$ cat src/rtl/bldc_seq_pkg.sv
// Shared types and widths for the BLDC start-up sequencer.
package bldc_seq_pkg;

    localparam int STATE_W = 3;
    localparam int VEL_W   = 16;
    localparam int OFF_W   = 8;
    localparam int TRQ_W   = 8;

    typedef enum logic [STATE_W-1:0] {
        ST_IDLE     = 3'd0,
        ST_ALIGN    = 3'd1,
        ST_RAMP     = 3'd2,
        ST_RUN      = 3'd3,
        ST_STOPPING = 3'd4,
        ST_FAULT    = 3'd5
    } seq_state_e;

endpackage

$ cat src/rtl/bldc_tick_gen.sv
// Free-running prescaler: produces a one-clk tick pulse every TICK_DIV clocks.
module bldc_tick_gen #(
    parameter int TICK_DIV = 1000
) (
    input  logic clk,
    input  logic rst_n,
    output logic tick
);

    localparam int            CW   = (TICK_DIV > 1) ? $clog2(TICK_DIV) : 1;
    localparam logic [CW-1:0] LAST = CW'(TICK_DIV - 1);

    logic [CW-1:0] cnt_r;
    logic          tick_r;

    // Count 0..TICK_DIV-1 and raise tick_r for the clock right after the wrap.
    always_ff @(posedge clk or negedge rst_n) begin
        if (!rst_n) begin
            cnt_r  <= {CW{1'b0}};
            tick_r <= 1'b0;
        end else if (cnt_r == LAST) begin
            cnt_r  <= {CW{1'b0}};
            tick_r <= 1'b1;
        end else begin
            cnt_r  <= cnt_r + 1'b1;
            tick_r <= 1'b0;
        end
    end

    assign tick = tick_r;

endmodule

$ cat src/rtl/bldc_startup_seq.sv
// Start-up / shut-down sequencer for a sensored BLDC sine-commutation stage:
// align with a fixed field, step the field open-loop while checking that the
// rotor follows, then track the velocity command with a slew limit.
module bldc_startup_seq
    import bldc_seq_pkg::*;
#(
    parameter int TICK_DIV    = 1000,
    parameter int ALIGN_TICKS = 500,
    parameter int ALIGN_VEL   = 40,
    parameter int RAMP_STEPS  = 128,
    parameter int MIN_MOVE    = 32,
    parameter int SLEW        = 2,
    parameter int TORQUE_RUN  = 16
) (
    input  logic                      clk,
    input  logic                      rst_n,
    input  logic                      start,
    input  logic                      stop,
    input  logic                      fault_in,
    input  logic signed [VEL_W-1:0]   velocity_cmd,
    input  logic        [VEL_W-1:0]   feedback,
    output logic                      enable,
    output logic                      testmode,
    output logic signed [VEL_W-1:0]   velocity,
    output logic signed [OFF_W-1:0]   offset,
    output logic        [TRQ_W-1:0]   torque,
    output logic        [STATE_W-1:0] state,
    output logic                      running,
    output logic                      fault
);

    localparam int VW1     = VEL_W + 1;
    localparam int CNT_MAX = (ALIGN_TICKS > RAMP_STEPS) ? ALIGN_TICKS : RAMP_STEPS;
    localparam int CNT_W   = $clog2(CNT_MAX + 1);

    localparam logic        [CNT_W-1:0] ALIGN_LAST    = CNT_W'(ALIGN_TICKS - 1);
    localparam logic        [CNT_W-1:0] RAMP_LAST     = CNT_W'(RAMP_STEPS);
    localparam logic signed [VEL_W-1:0] VEL_ALIGN_POS = VEL_W'(ALIGN_VEL);
    localparam logic signed [VEL_W-1:0] VEL_ALIGN_NEG = VEL_W'(-ALIGN_VEL);
    localparam logic signed [VEL_W-1:0] VEL_ZERO      = {VEL_W{1'b0}};
    localparam logic signed [VEL_W-1:0] VEL_SLEW      = VEL_W'(SLEW);
    localparam logic signed [VW1-1:0]   SLEW_W        = VW1'(SLEW);
    localparam logic        [VW1-1:0]   MIN_MOVE_W    = VW1'(MIN_MOVE);
    localparam logic        [TRQ_W-1:0] TRQ_RUN       = TRQ_W'(TORQUE_RUN);
    localparam logic        [TRQ_W-1:0] TRQ_ZERO      = {TRQ_W{1'b0}};
    localparam logic        [OFF_W-1:0] OFF_ZERO      = {OFF_W{1'b0}};
    localparam logic        [OFF_W-1:0] OFF_INC       = {{(OFF_W-1){1'b0}}, 1'b1};
    localparam logic        [OFF_W-1:0] OFF_DEC       = {OFF_W{1'b1}};

    // One slew-limited step of cur toward tgt; the 17-bit difference keeps
    // full-scale sign changes (e.g. +32767 -> -32768) from overflowing.
    function automatic logic signed [VEL_W-1:0] slew_step(
        input logic signed [VEL_W-1:0] cur,
        input logic signed [VEL_W-1:0] tgt
    );
        logic signed [VW1-1:0] diff;
        diff = {tgt[VEL_W-1], tgt} - {cur[VEL_W-1], cur};
        if (diff > SLEW_W) begin
            slew_step = cur + VEL_SLEW;
        end else if (diff < -SLEW_W) begin
            slew_step = cur - VEL_SLEW;
        end else begin
            slew_step = tgt;
        end
    endfunction

    seq_state_e              state_r, state_nxt_s;
    logic                    dir_r, dir_nxt_s;
    logic [CNT_W-1:0]        cnt_r, cnt_nxt_s;
    logic [VEL_W-1:0]        fb_ref_r, fb_ref_nxt_s;
    logic signed [VEL_W-1:0] vel_r, vel_nxt_s;
    logic [OFF_W-1:0]        off_r, off_nxt_s;
    logic [TRQ_W-1:0]        trq_r, trq_nxt_s;
    logic                    en_r, en_nxt_s;
    logic                    tm_r, tm_nxt_s;
    logic                    run_r, run_nxt_s;
    logic                    flt_r, flt_nxt_s;

    logic                    tick_s;
    logic                    stop_req_s;
    logic signed [VEL_W-1:0] fb_delta_s;
    logic [VW1-1:0]          fb_mag_s;
    logic                    moved_s;

    bldc_tick_gen #(.TICK_DIV(TICK_DIV)) u_tick (
        .clk   (clk),
        .rst_n (rst_n),
        .tick  (tick_s)
    );

    assign stop_req_s = stop | ~start;
    // Rotor travel since the end of ALIGN, taken modulo 2^16 and made absolute.
    assign fb_delta_s = feedback - fb_ref_r;
    assign fb_mag_s   = fb_delta_s[VEL_W-1] ? ({VW1{1'b0}} - {fb_delta_s[VEL_W-1], fb_delta_s})
                                            : {1'b0, fb_delta_s};
    assign moved_s    = (fb_mag_s >= MIN_MOVE_W);

    // Next state plus event-driven values, then the per-state static outputs.
    always_comb begin
        state_nxt_s  = state_r;
        dir_nxt_s    = dir_r;
        cnt_nxt_s    = cnt_r;
        fb_ref_nxt_s = fb_ref_r;
        vel_nxt_s    = vel_r;
        off_nxt_s    = off_r;
        trq_nxt_s    = trq_r;
        en_nxt_s     = en_r;
        tm_nxt_s     = tm_r;
        run_nxt_s    = run_r;
        flt_nxt_s    = flt_r;

        case (state_r)
            ST_IDLE: begin
                if (fault_in) begin
                    state_nxt_s = ST_FAULT;
                end else if (start && !stop) begin
                    state_nxt_s = ST_ALIGN;
                    dir_nxt_s   = velocity_cmd[VEL_W-1];
                    cnt_nxt_s   = {CNT_W{1'b0}};
                    vel_nxt_s   = velocity_cmd[VEL_W-1] ? VEL_ALIGN_NEG : VEL_ALIGN_POS;
                end else begin
                    state_nxt_s = ST_IDLE;
                end
            end
            ST_ALIGN: begin
                if (fault_in) begin
                    state_nxt_s = ST_FAULT;
                end else if (stop_req_s) begin
                    state_nxt_s = ST_STOPPING;
                    vel_nxt_s   = VEL_ZERO;
                end else if (tick_s) begin
                    if (cnt_r == ALIGN_LAST) begin
                        state_nxt_s  = ST_RAMP;
                        cnt_nxt_s    = {CNT_W{1'b0}};
                        fb_ref_nxt_s = feedback;
                    end else begin
                        cnt_nxt_s = cnt_r + 1'b1;
                    end
                end else begin
                    state_nxt_s = ST_ALIGN;
                end
            end
            ST_RAMP: begin
                if (fault_in) begin
                    state_nxt_s = ST_FAULT;
                end else if (stop_req_s) begin
                    state_nxt_s = ST_STOPPING;
                    vel_nxt_s   = VEL_ZERO;
                end else if (tick_s) begin
                    if (cnt_r == RAMP_LAST) begin
                        // Stall check: the rotor must have followed the stepped field.
                        if (moved_s) begin
                            state_nxt_s = ST_RUN;
                        end else begin
                            state_nxt_s = ST_FAULT;
                        end
                    end else begin
                        off_nxt_s = off_r + (dir_r ? OFF_DEC : OFF_INC);
                        cnt_nxt_s = cnt_r + 1'b1;
                    end
                end else begin
                    state_nxt_s = ST_RAMP;
                end
            end
            ST_RUN: begin
                if (fault_in) begin
                    state_nxt_s = ST_FAULT;
                end else if (stop_req_s) begin
                    state_nxt_s = ST_STOPPING;
                end else if (tick_s) begin
                    vel_nxt_s = slew_step(vel_r, velocity_cmd);
                end else begin
                    state_nxt_s = ST_RUN;
                end
            end
            ST_STOPPING: begin
                if (fault_in) begin
                    state_nxt_s = ST_FAULT;
                end else if (vel_r == VEL_ZERO) begin
                    state_nxt_s = ST_IDLE;
                end else if (tick_s) begin
                    vel_nxt_s = slew_step(vel_r, VEL_ZERO);
                end else begin
                    state_nxt_s = ST_STOPPING;
                end
            end
            ST_FAULT: begin
                if (!fault_in && !start) begin
                    state_nxt_s = ST_IDLE;
                end else begin
                    state_nxt_s = ST_FAULT;
                end
            end
            default: begin
                state_nxt_s = ST_IDLE;
            end
        endcase

        case (state_nxt_s)
            ST_IDLE: begin
                en_nxt_s = 1'b0; tm_nxt_s = 1'b0; trq_nxt_s = TRQ_ZERO;
                run_nxt_s = 1'b0; flt_nxt_s = 1'b0;
                vel_nxt_s = VEL_ZERO; off_nxt_s = OFF_ZERO;
            end
            ST_ALIGN: begin
                en_nxt_s = 1'b1; tm_nxt_s = 1'b1; trq_nxt_s = TRQ_ZERO;
                run_nxt_s = 1'b0; flt_nxt_s = 1'b0;
                off_nxt_s = OFF_ZERO;
            end
            ST_RAMP: begin
                en_nxt_s = 1'b1; tm_nxt_s = 1'b1; trq_nxt_s = TRQ_ZERO;
                run_nxt_s = 1'b0; flt_nxt_s = 1'b0;
            end
            ST_RUN: begin
                en_nxt_s = 1'b1; tm_nxt_s = 1'b0; trq_nxt_s = TRQ_RUN;
                run_nxt_s = 1'b1; flt_nxt_s = 1'b0;
                off_nxt_s = OFF_ZERO;
            end
            ST_STOPPING: begin
                en_nxt_s = 1'b1; tm_nxt_s = 1'b0; trq_nxt_s = TRQ_ZERO;
                run_nxt_s = 1'b0; flt_nxt_s = 1'b0;
                off_nxt_s = OFF_ZERO;
            end
            ST_FAULT: begin
                en_nxt_s = 1'b0; tm_nxt_s = 1'b0; trq_nxt_s = TRQ_ZERO;
                run_nxt_s = 1'b0; flt_nxt_s = 1'b1;
                vel_nxt_s = VEL_ZERO; off_nxt_s = OFF_ZERO;
            end
            default: begin
                en_nxt_s = 1'b0; tm_nxt_s = 1'b0; trq_nxt_s = TRQ_ZERO;
                run_nxt_s = 1'b0; flt_nxt_s = 1'b0;
                vel_nxt_s = VEL_ZERO; off_nxt_s = OFF_ZERO;
            end
        endcase
    end

    // State, sequencing registers and all stage-facing outputs.
    always_ff @(posedge clk or negedge rst_n) begin
        if (!rst_n) begin
            state_r  <= ST_IDLE;
            dir_r    <= 1'b0;
            cnt_r    <= {CNT_W{1'b0}};
            fb_ref_r <= {VEL_W{1'b0}};
            vel_r    <= VEL_ZERO;
            off_r    <= OFF_ZERO;
            trq_r    <= TRQ_ZERO;
            en_r     <= 1'b0;
            tm_r     <= 1'b0;
            run_r    <= 1'b0;
            flt_r    <= 1'b0;
        end else begin
            state_r  <= state_nxt_s;
            dir_r    <= dir_nxt_s;
            cnt_r    <= cnt_nxt_s;
            fb_ref_r <= fb_ref_nxt_s;
            vel_r    <= vel_nxt_s;
            off_r    <= off_nxt_s;
            trq_r    <= trq_nxt_s;
            en_r     <= en_nxt_s;
            tm_r     <= tm_nxt_s;
            run_r    <= run_nxt_s;
            flt_r    <= flt_nxt_s;
        end
    end

    assign enable   = en_r;
    assign testmode = tm_r;
    assign velocity = vel_r;
    assign offset   = off_r;
    assign torque   = trq_r;
    assign state    = state_r;
    assign running  = run_r;
    assign fault    = flt_r;

endmodule
$ cat config.mk
export PLATFORM = asap7
export DESIGN_NAME = bldc_startup_seq
export DESIGN_NICKNAME = d
export VERILOG_FILES = /design/src/rtl/bldc_seq_pkg.sv /design/src/rtl/bldc_tick_gen.sv /design/src/rtl/bldc_startup_seq.sv
export SDC_FILE = /design/constraint.sdc
export NUM_CORES = 1
export LEC_CHECK = 0
export BUFFER_PORTS_ARGS = -buffer_cell BUFx2_ASAP7_75t_R
export CAP_MARGIN = 15
export CORE_MARGIN = 0.5
export CORE_UTILIZATION = 32
export CORNER = WC
export DETAILED_ROUTE_END_ITERATION = 10
export SETUP_SLACK_MARGIN = 20.0
export SYNTH_ARGS = -nofsm -noshare
export SYNTH_HDL_FRONTEND = slang
export SYNTH_SLANG_ARGS = --single-unit
$ cat constraint.sdc
# times in ps, capacitances in fF
create_clock -name clk -period 2470 [get_ports clk]
set_input_delay 494 -clock clk [delete_from_list [all_inputs] [get_ports clk]]
set_output_delay 494 -clock clk [all_outputs]
set_load 10 [all_outputs]
==> results of run 1 <==
layout make-up:
| type | instances | area share |
|---|---|---|
| tie cells | 75 | 0.02792 |
| flip-flops and latches | 68 | 0.2194 |
| repair buffers | 73 | 0.04541 |
| clock buffers | 9 | 0.007816 |
| well taps | 136 | 0.03375 |
| multi-input cells | 666 | 0.6310 |
| inverters | 79 | 0.02940 |
| clock inverters | 7 | 0.005335 |
Yosys cell counts (all sizes together), types with 25 or more instances:
| cell type | count | area, um2 |
|---|---|---|
| INV | 79 | 3.455 |
| BUF | 66 | 5.103 |
| XNOR2 | 50 | 8.019 |
| OR3 | 35 | 3.062 |
| OA211 | 33 | 3.849 |
| OAI21 | 26 | 3.033 |
| OA21 | 57 | 5.817 |
| NAND2 | 61 | 5.336 |
| AND2 | 69 | 6.036 |
| NOR2 | 25 | 2.187 |
| DFFASRHQN | 68 | 25.78 |
| XOR2 | 33 | 5.293 |
| OR2 | 26 | 2.274 |
| AND3 | 36 | 3.149 |
| AO21 | 58 | 5.074 |
worst max-delay path, cell delays in order:
cell	delay, ps
BUFx2	28
NOR2x1	23
FAx1	44
INVx1	30
FAx1	59
MAJx2	54
MAJx2	41
OAI22x1	31
AO21x1	40
AO222x2	72
OAI21x1	35
MAJx2	44
MAJx2	34
INVx1	17
FAx1	93
NAND2x1	25
OR5x1	74
OR5x1	83
OR5x1	98
OAI21x1	108
AND5x1	81
AO21x1	26
OA21x2	30
metal layers:
layer  wire length, um  vias to the layer above  share of wire
M1                   -                     3204              -
M2                 939                     4675           0.40
M3                1170                      445           0.50
M4                 199                       68          0.084
M5                  53                        0          0.022
M6                   0                        0              0
M7                   0                        -              0
through the flow:
| step | power (W) | cell area (um2) | instances | hold WS [ps] | worst slack [ps] |
|---|---|---|---|---|---|
| 5_1_grt | 0.0001527 | 117.5 | 1113 | 93.08 | 839.8 |
| 2_1_floorplan | 0.0001225 | 111.8 | 954 | 86.20 | 871.8 |
| 6_report | 0.0001466 | 117.5 | 1113 | 90.57 | 866.4 |
| 3_5_place_dp | 0.0001293 | 116.0 | 1097 | 91.16 | 777.3 |
| 3_3_place_gp | 0.0001289 | 116.0 | 1097 | 91.11 | 796.0 |
| 4_1_cts | 0.0001470 | 117.5 | 1113 | 91.21 | 879.5 |
kinds of logic after synthesis:
kind of cell | Yosys count
compound gates | 244
xor+xnor | 83
fa+ha+maj | 23
buf+inv | 145
flops | 68
other cells | 2
simple gates | 316
cells in the final DEF, fill, tap and decap left out, types with 11 or more instances in the layout:
cell and count:
OAI21x1 26, AO21x1 58, AND3x1 36, NAND2x1 61
MAJx2 18, DFFASRHQNx1 68, AND5x1 11, BUFx2 72
OR2x2 26, XOR2x2 33, OA211x2 33, AO32x1 11
AO221x1 20, NOR2x1 25, AND2x2 69, TIEHIx1 68
INVx1 79, OA21x2 57, OR3x1 35, OR4x1 18
XNOR2x2 50, AND4x1 18
flip-flops by register name, indices dropped and copies added, names as in the netlist:
name,count
velocity,16
state,3
fault,1
u_tick.tick,1
cnt_r,9
fb_ref_r,16
offset,8
torque,1
enable,1
dir_r,1
u_tick.cnt_r,10
testmode,1
path summary, 6_finish.rpt:
path                                                   to  cells after the start  slack (ps)                      start
worst max register to register    velocity[0]$_DFFE_PN0P_                     23        1079    velocity[1]$_DFFE_PN0P_
worst min-delay path            u_tick.cnt_r[0]$_DFF_PN0_                      0          91  u_tick.cnt_r[0]$_DFF_PN0_
max in group asynchronous                enable$_DFF_PN0_                      2        1859                      rst_n
min in group asynchronous           offset[7]$_DFFE_PN0P_                      1         428                      rst_n
worst min register to register  u_tick.cnt_r[0]$_DFF_PN0_                      0          91  u_tick.cnt_r[0]$_DFF_PN0_
worst max-delay path              velocity[0]$_DFFE_PN0P_                     23         866            velocity_cmd[0]
where the power goes:
group	internal, W	switching (W)	total (W)
Clock	0.00000637	0.0000111	0.0000174
Sequential	0.0000256	0.00000869	0.0000344
Combinational	0.0000452	0.0000484	0.0000947
==> results.py, run 1 <==
metrics = {
    "run_status": {
        "status": "finished, final reports clean",
    },
    "sta": {
        "period_needed_ps": 1604,
        "worst_slew_pin_slew_ps": 275.8,
        "setup_viol": 0,
        "maxSlewViolCount": 0,
        "hold_violations": 0,
        "slew_headroom": 0.1382,
        "clock_skew_ps": 7.058,
        "post-route-period-util": 0.6492,
        "rsz0062_at_grt": "false",
        "setup_tns_ps": 0,
        "max_freq_mhz": 623.6,
    },
    "route": {
        "vias": 8392,
        "drt-total-wl_um": 2362,
        "ant_nets": 0,
        "drc_errors": 0,
        "drt_iter0_drc": 194,
        "first_pass_iters": 4,
        "wl_per_cell_um": 2.122,
        "viasPerCell": 7.540,
    },
    "floorplan": {
        "dieArea_um2": 377.1,
        "coreArea_um2": 337.1,
        "chipWidth_um": 19.42,
        "die_height_um": 19.42,
        "initial_utilization": 0.3221,
        "fp-row-count": 68,
        "io_pins": 76,
    },
    "synth": {
        "synth_comb_area_leader": "simple AND/OR/NAND/NOR gates",
        "synth_cell_types": 43,
        "yosys_warnings": 1,
        "syn_area_um2": 108.6,
        "synth-seq-cells": 68,
        "synth-adder-area-share": 0.03115,
        "synth_top_flop_cell": "DFFASRHQNx1",
        "yosys.area_share.simple": 0.2694,
        "postSynthCellCount": 881,
        "syn_area_per_cell_um2": 0.1232,
        "ys_seq_area_frac": 0.2374,
        "async_flop_share": 1.000,
        "synth_compound_area_frac": 0.2598,
        "synthXorXnorAreaFrac": 0.1226,
    },
    "final_layout": {
        "drive_gt1_frac": 0.3971,
        "nets": 1014,
        "fill_cells": 1698,
        "antenna_cells": 0,
        "multi_input_area_um2": 74.15,
        "area_growth_pct": 8.232,
        "seqCellArea_um2": 25.78,
        "postLayoutCoreUtil": 0.3486,
    },
    "global_routing": {
        "grt_pass1_vias": 7512,
        "grtUsagem4": 0.02060,
        "grt_max_degree": 46,
        "overflow": 0,
        "use_m3": 0.1525,
        "grt_pass1_wl_um": 3750,
        "m2_usage": 0.1783,
        "grt.busiest_layer": "M2",
        "globalRouteTotalUtil": 0.07573,
    },
    "critical_path": {
        "crit_fanout": 17,
        "cp-end-kind": "flip-flop",
        "worstPathRequired_ps": 2537,
        "worstSetupPathType": "input pin to flip-flop",
        "crit_arrival_ps": 1671,
        "worst_setup_path_start_kind": "input pin",
    },
    "placed_design": {
        "dp_hpwl_um": 1740,
        "gp_congestion": 0.5483,
        "port_buffers": 68,
    },
    "power_and_ir_drop": {
        "power_leakage_nw": 1270,
        "p_per_area_nw_per_um2": 1247,
        "ir_drop_uv": 346.6,
    },
    "hold_path": {
        "hold_class": "flip-flop to flip-flop",
    },
    "clock_tree": {
        "insertion_delay_ps": 97,
        "cts_tree": "built",
        "cts-resized-gates": 0,
        "cts.reportedPaths.clkPinSlew_ps": 37,
        "cts_made_buffers": 9,
        "clk_path_buf_depth": 2,
        "cts.sinks": 68,
        "h-tree-depth": 3,
        "cts_hold_buf": 0,
        "clockRootBuffer": "BUFx4",
        "post-cts-setup-buffers": 0,
    },
    "flow_run": {
        "cap_violations": 0,
    },
}
No activity file was read; power rests on OpenSTA's default activity.
==> run 2: changes to the inputs <==
clock period = 1655 ps   (was 2470 ps; I/O delays follow)
==> run 2 against run 1 <==
Via count up 0.46%; final cell count unchanged; cell area up 0.27%; sequential share of layout area down 0.060 points; total power up 50%; non-clock buffer count unchanged; register-to-register slack worse by 760 ps; critical path type unchanged; largest power group unchanged.
==> results.py, run 2 (synthesis gave the netlist of run 1 again) <==
metrics = {
    "flow_run": {
        "cap_violations": 0,
    },
    "floorplan": {
        "io_pins": 76,
        "die_height_um": 19.42,
        "initial_utilization": 0.3221,
        "chipWidth_um": 19.42,
        "dieArea_um2": 377.1,
        "coreArea_um2": 337.1,
        "fp-row-count": 68,
    },
    "clock_tree": {
        "cts_hold_buf": 0,
        "clk_path_buf_depth": 2,
        "cts_made_buffers": 9,
        "cts.reportedPaths.clkPinSlew_ps": 38,
        "cts-resized-gates": 0,
        "cts_tree": "built",
        "cts.sinks": 68,
        "insertion_delay_ps": 96,
        "clockRootBuffer": "BUFx4",
        "h-tree-depth": 3,
        "post-cts-setup-buffers": 0,
    },
    "final_layout": {
        "nets": 1014,
        "fill_cells": 1694,
        "layout_common_cells": "INVx1 (79), BUFx2 (72), AND2x2 (69)",
        "postLayoutCoreUtil": 0.3496,
        "design_area_um2": 117.8,
        "drive_gt1_frac": 0.3971,
        "antenna_cells": 0,
        "area_growth_pct": 8.528,
        "instances_no_fill": 1113,
        "final_common_cell": "INVx1",
    },
    "hold_path": {
        "min_from": "u_tick.cnt_r[0]$_DFF_PN0_",
        "min_to": "u_tick.cnt_r[0]$_DFF_PN0_",
        "holdPathStages": 0,
        "hold_class": "flip-flop to flip-flop",
    },
    "route": {
        "wl_per_cell_um": 2.143,
        "first_pass_iters": 4,
        "drc_errors": 0,
        "vias": 8431,
        "ant_nets": 0,
        "viasPerCell": 7.575,
        "drt_iter0_drc": 173,
        "drt-total-wl_um": 2385,
    },
    "placed_design": {
        "dp_hpwl_um": 1746,
        "gp_congestion": 0.5479,
        "dpl_worst_slack_ps": 126.8,
        "port_buffers": 68,
        "placed_area_um2": 116.0,
        "dp.cells": 1097,
    },
    "power_and_ir_drop": {
        "p_per_area_nw_per_um2": 1865,
        "p_sw_w": 0.0001019,
        "p_seq_frac": 0.234,
        "ir_drop_uv": 483.3,
        "pwr-share-comb": 0.641,
        "clkPwrFrac": 0.125,
        "switching_share": 0.4637,
        "power_leakage_nw": 1272,
        "p_int_w": 0.0001166,
    },
    "critical_path": {
        "cp-end-kind": "flip-flop",
        "regToRegSetupSlack_ps": 315,
        "worstSetupPathType": "input pin to flip-flop",
        "worst_setup_path_start_kind": "input pin",
        "crit_fanout": 17,
        "r2r-start": "velocity[0]$_DFFE_PN0P_",
        "reg2reg_to": "velocity[0]$_DFFE_PN0P_",
        "crit_arrival_ps": 1500,
        "reg2reg_depth": 22,
        "worstPathRequired_ps": 1722,
    },
    "global_routing": {
        "overflow": 0,
        "grt_pass1_wl_um": 3719,
        "globalRouteTotalUtil": 0.07538,
        "grt_max_degree": 46,
        "grt_pass1_vias": 7503,
    },
    "sta": {
        "max_freq_mhz": 698.1,
        "setup_tns_ps": 0,
        "post-route-period-util": 0.8656,
        "slew_headroom": 0.1750,
        "rsz0062_at_grt": "false",
        "clock_skew_ps": 6.843,
        "hold_violations": 0,
        "final.setup.worst_slack_ps": 222.4,
        "worst_slew_pin_slew_ps": 264.0,
        "period_needed_ps": 1433,
        "setup_viol": 0,
        "maxSlewViolCount": 0,
    },
    "run_status": {
        "status": "finished, final reports clean",
    },
}
==> run 2: changes by cell type in the layout (fill, tap and decap cells not counted) <==
cell,previous run,this run
INVx4,1,4
CKINVDCx5p33,0,1
INVx5,2,1
INVx3,3,0
BUFx8,0,1
INVx6,1,0
==> run 2: how the worst max path moves through the flow <==
stage / startpoint / to / slack [ps]
final: velocity_cmd[0] / velocity[0]$_DFFE_PN0P_ / 222
after global routing: velocity_cmd[0] / velocity[0]$_DFFE_PN0P_ / 193
after CTS: velocity_cmd[0] / velocity[0]$_DFFE_PN0P_ / 231
after detailed placement: velocity_cmd[0] / velocity[0]$_DFFE_PN0P_ / 127
after global placement: velocity_cmd[0] / velocity[0]$_DFFE_PN0P_ / 146
after floorplan: velocity_cmd[0] / velocity[7]$_DFFE_PN0P_ / 220
==> run 2: power by group through the flow <==
| stage | clock network, W | logic [W] | registers (W) |
|---|---|---|---|
| detailed placement | 0 | 0.000140 | 0.0000522 |
| floorplan | 0 | 0.000138 | 0.0000442 |
| global route | 0.0000292 | 0.000147 | 0.0000523 |
| CTS | 0.0000283 | 0.000141 | 0.0000513 |
| global placement | 0 | 0.000140 | 0.0000522 |
| finish | 0.0000274 | 0.000141 | 0.0000514 |
==> run 2: worst max-delay path, stage by stage <==
cell and delay, ps:
BUFx2 28, NOR2x1 23, FAx1 43, INVx1 29
FAx1 58, MAJx2 54, MAJx2 41, OAI22x1 31
AO21x1 40, AO222x2 72, OAI21x1 35, MAJx2 45
MAJx2 33, INVx1 16, FAx1 93, NAND2x1 25
OR5x1 74, OR5x1 82, OR5x1 97, OAI21x1 105
AND5x1 81, AO21x1 26, OA21x2 30
==> run 2: routing by layer <==
layer	wire length (um)	global-route usage	share of wire
M7	0	0	0
M6	0	0	0
M5	37	0.01429	0.016
M4	181	0.01937	0.076
M3	1203	0.1567	0.50
M2	962	0.1747	0.40
==> run 2: metrics by stage <==
step | hold WS, ps | power (W)
6_report | 91.12 | 0.0002198
4_1_cts | 91.95 | 0.0002201
3_3_place_gp | 91.15 | 0.0001918
2_1_floorplan | 86.20 | 0.0001821
5_1_grt | 93.15 | 0.0002283
3_5_place_dp | 91.82 | 0.0001924
==> run 2: area by class of cell <==
type | instances | area, um2 | area share
multi-input combinational | 666 | 74.15 | 0.6293
clock buffer | 10 | 1.094 | 0.009280
clock inverter | 6 | 0.7727 | 0.006558
sequential | 68 | 25.78 | 0.2188
tap | 136 | 3.966 | 0.03365
tie | 75 | 3.281 | 0.02784
timing repair buffer | 73 | 5.336 | 0.04529
inverter | 79 | 3.455 | 0.02932
==> run 3: changes to the inputs <==
REMOVE_ABC_BUFFERS = 1   (was not set)
==> run 3 against run 2 <==
Critical endpoint unchanged; non-clock buffer count grew 1; clock-buffer cell count grew 3; clock skew grew 2.3 ps.
==> results.py, run 3 (synthesis gave the netlist of run 1 again) <==
metrics = {
    "critical_path": {
        "critPathSlowestCell": "OAI21x1",
        "cp-end-kind": "flip-flop",
        "cp.buffers_inverters": 3,
        "crit_fanout": 17,
        "cpPeakStageDelay_ps": 112,
        "path_delay_family": "simple AND/OR/NAND/NOR gates",
        "worst_setup_path_start_kind": "input pin",
        "path_cells": "BUFx2 -> NOR2x1 -> FAx1 -> INVx1 -> FAx1 -> MAJx2 -> MAJx2 -> OAI22x1 -> AO21x1 -> AO222x2 -> OAI21x1 -> MAJx2 -> MAJx2 -> INVx1 -> FAx1 -> NAND2x1 -> OR5x1 -> OR5x1 -> OR5x1 -> OAI21x1 -> AND5x1 -> AO21x1 -> OA21x2",
        "cp_common_cell": "MAJx2",
        "crit_arrival_ps": 1492,
        "worstSetupPathType": "input pin to flip-flop",
        "worstPathRequired_ps": 1719,
    },
    "power_and_ir_drop": {
        "clkPwrFrac": 0.123,
        "p_seq_frac": 0.234,
        "switching_share": 0.4543,
        "pwr-share-comb": 0.643,
        "p_int_w": 0.0001184,
        "p_per_area_nw_per_um2": 1862,
        "p_sw_w": 0.00009958,
        "ir_drop_uv": 686.1,
        "power_leakage_nw": 1273,
    },
    "final_layout": {
        "nets": 1015,
        "postLayoutCoreUtil": 0.3492,
        "drive_gt1_frac": 0.3978,
        "antenna_cells": 0,
        "area_growth_pct": 8.420,
        "layout_common_cells": "INVx1 (79), BUFx2 (74), AND2x2 (69)",
        "final_common_cell": "INVx1",
    },
    "clock_tree": {
        "cts_tree": "built",
        "insertion_delay_ps": 97,
        "cts.reportedPaths.clkPinSlew_ps": 31,
        "post-cts-setup-buffers": 0,
        "clockRootBuffer": "BUFx4",
        "h-tree-depth": 3,
        "cts_made_buffers": 9,
        "cts-resized-gates": 0,
        "cts_hold_buf": 0,
        "clk_path_buf_depth": 2,
        "cts.sinks": 68,
    },
    "route": {
        "drt_iter0_drc": 222,
        "first_pass_iters": 6,
        "drc_errors": 0,
        "viasPerCell": 7.462,
        "drt-total-wl_um": 2326,
        "wl_per_cell_um": 2.088,
        "ant_nets": 0,
        "vias": 8313,
    },
    "floorplan": {
        "die_height_um": 19.42,
        "dieArea_um2": 377.1,
        "chipWidth_um": 19.42,
        "io_pins": 76,
        "initial_utilization": 0.3221,
        "coreArea_um2": 337.1,
        "fp-row-count": 68,
    },
    "sta": {
        "rsz0062_at_grt": "false",
        "setup_viol": 0,
        "worst_slew_pin_slew_ps": 236.0,
        "slew_headroom": 0.2624,
        "period_needed_ps": 1428,
        "setup_tns_ps": 0,
        "clock_skew_ps": 9.124,
        "post-route-period-util": 0.8629,
        "max_freq_mhz": 700.2,
        "hold_violations": 0,
        "maxSlewViolCount": 0,
    },
    "placed_design": {
        "port_buffers": 68,
        "gp_congestion": 0.5612,
        "dp_hpwl_um": 1736,
    },
    "global_routing": {
        "overflow": 0,
        "m2_usage": 0.1791,
        "grt_max_degree": 36,
        "grtUsagem4": 0.01896,
        "grt_pass1_vias": 7464,
        "globalRouteTotalUtil": 0.07447,
        "grt.busiest_layer": "M2",
        "grt_pass1_wl_um": 3705,
        "use_m3": 0.1517,
    },
    "run_status": {
        "status": "finished, final reports clean",
    },
    "flow_run": {
        "cap_violations": 0,
    },
    "hold_path": {
        "hold_class": "flip-flop to flip-flop",
    },
}
run 3: cell types whose count changed in the layout (fill, tap and decap cells not counted), sizes merged:
cell and delta:
INV -2, CKINVDC -1, BUF +4
run 3: per-layer routing:
metal | wire length [um] | vias to the layer above
M2 | 956 | 4638
M3 | 1162 | 419
M6 | 0 | 0
M5 | 29 | 0
M4 | 178 | 50
M7 | 0 | -
M1 | - | 3206
run 3: cell type report:
type	count	area [um2]
clock buffer	13	1.414
clock inverter	3	0.2479
fill	1706	219.4
inverter	79	3.455
multi-input combinational	666	74.15
sequential	68	25.78
tap	136	3.966
tie	75	3.281
timing repair buffer	74	5.424
run 3: worst paths after layout:
check / cells past startpoint / slack (ps) / start / to
max: 23 / 227 / velocity_cmd[0] / velocity[0]$_DFFE_PN0P_
min: 0 / 91 / u_tick.cnt_r[0]$_DFF_PN0_ / u_tick.cnt_r[0]$_DFF_PN0_
max reg2reg: 22 / 326 / velocity[0]$_DFFE_PN0P_ / velocity[0]$_DFFE_PN0P_
min reg2reg: 0 / 91 / u_tick.cnt_r[0]$_DFF_PN0_ / u_tick.cnt_r[0]$_DFF_PN0_
max in group asynchronous: 2 / 1229 / rst_n / enable$_DFF_PN0_
min in group asynchronous: 1 / 254 / rst_n / fb_ref_r[10]$_DFFE_PN0P_
run 3: power groups by stage:
stage               registers [W]  logic [W]  clock network (W)
floorplan               0.0000503   0.000120                  0
detailed placement      0.0000521   0.000140                  0
global route            0.0000521   0.000147          0.0000288
global placement        0.0000521   0.000140                  0
CTS                     0.0000513   0.000141          0.0000279
finish                  0.0000514   0.000141          0.0000269
run 3: stage by stage:
step / instance area [um2] / power, W / hold slack (ps) / setup slack (ps) / instances
floorplan: 106.7 / 0.0001701 / 86.20 / 231.6 / 888
global placement: 116.1 / 0.0001924 / 89.29 / 136.9 / 1098
detailed placement: 116.1 / 0.0001926 / 90.70 / 134.1 / 1098
CTS: 117.7 / 0.0002200 / 90.83 / 235.5 / 1114
global route: 117.7 / 0.0002281 / 94.78 / 189.4 / 1114
finish: 117.7 / 0.0002192 / 91.31 / 226.8 / 1114
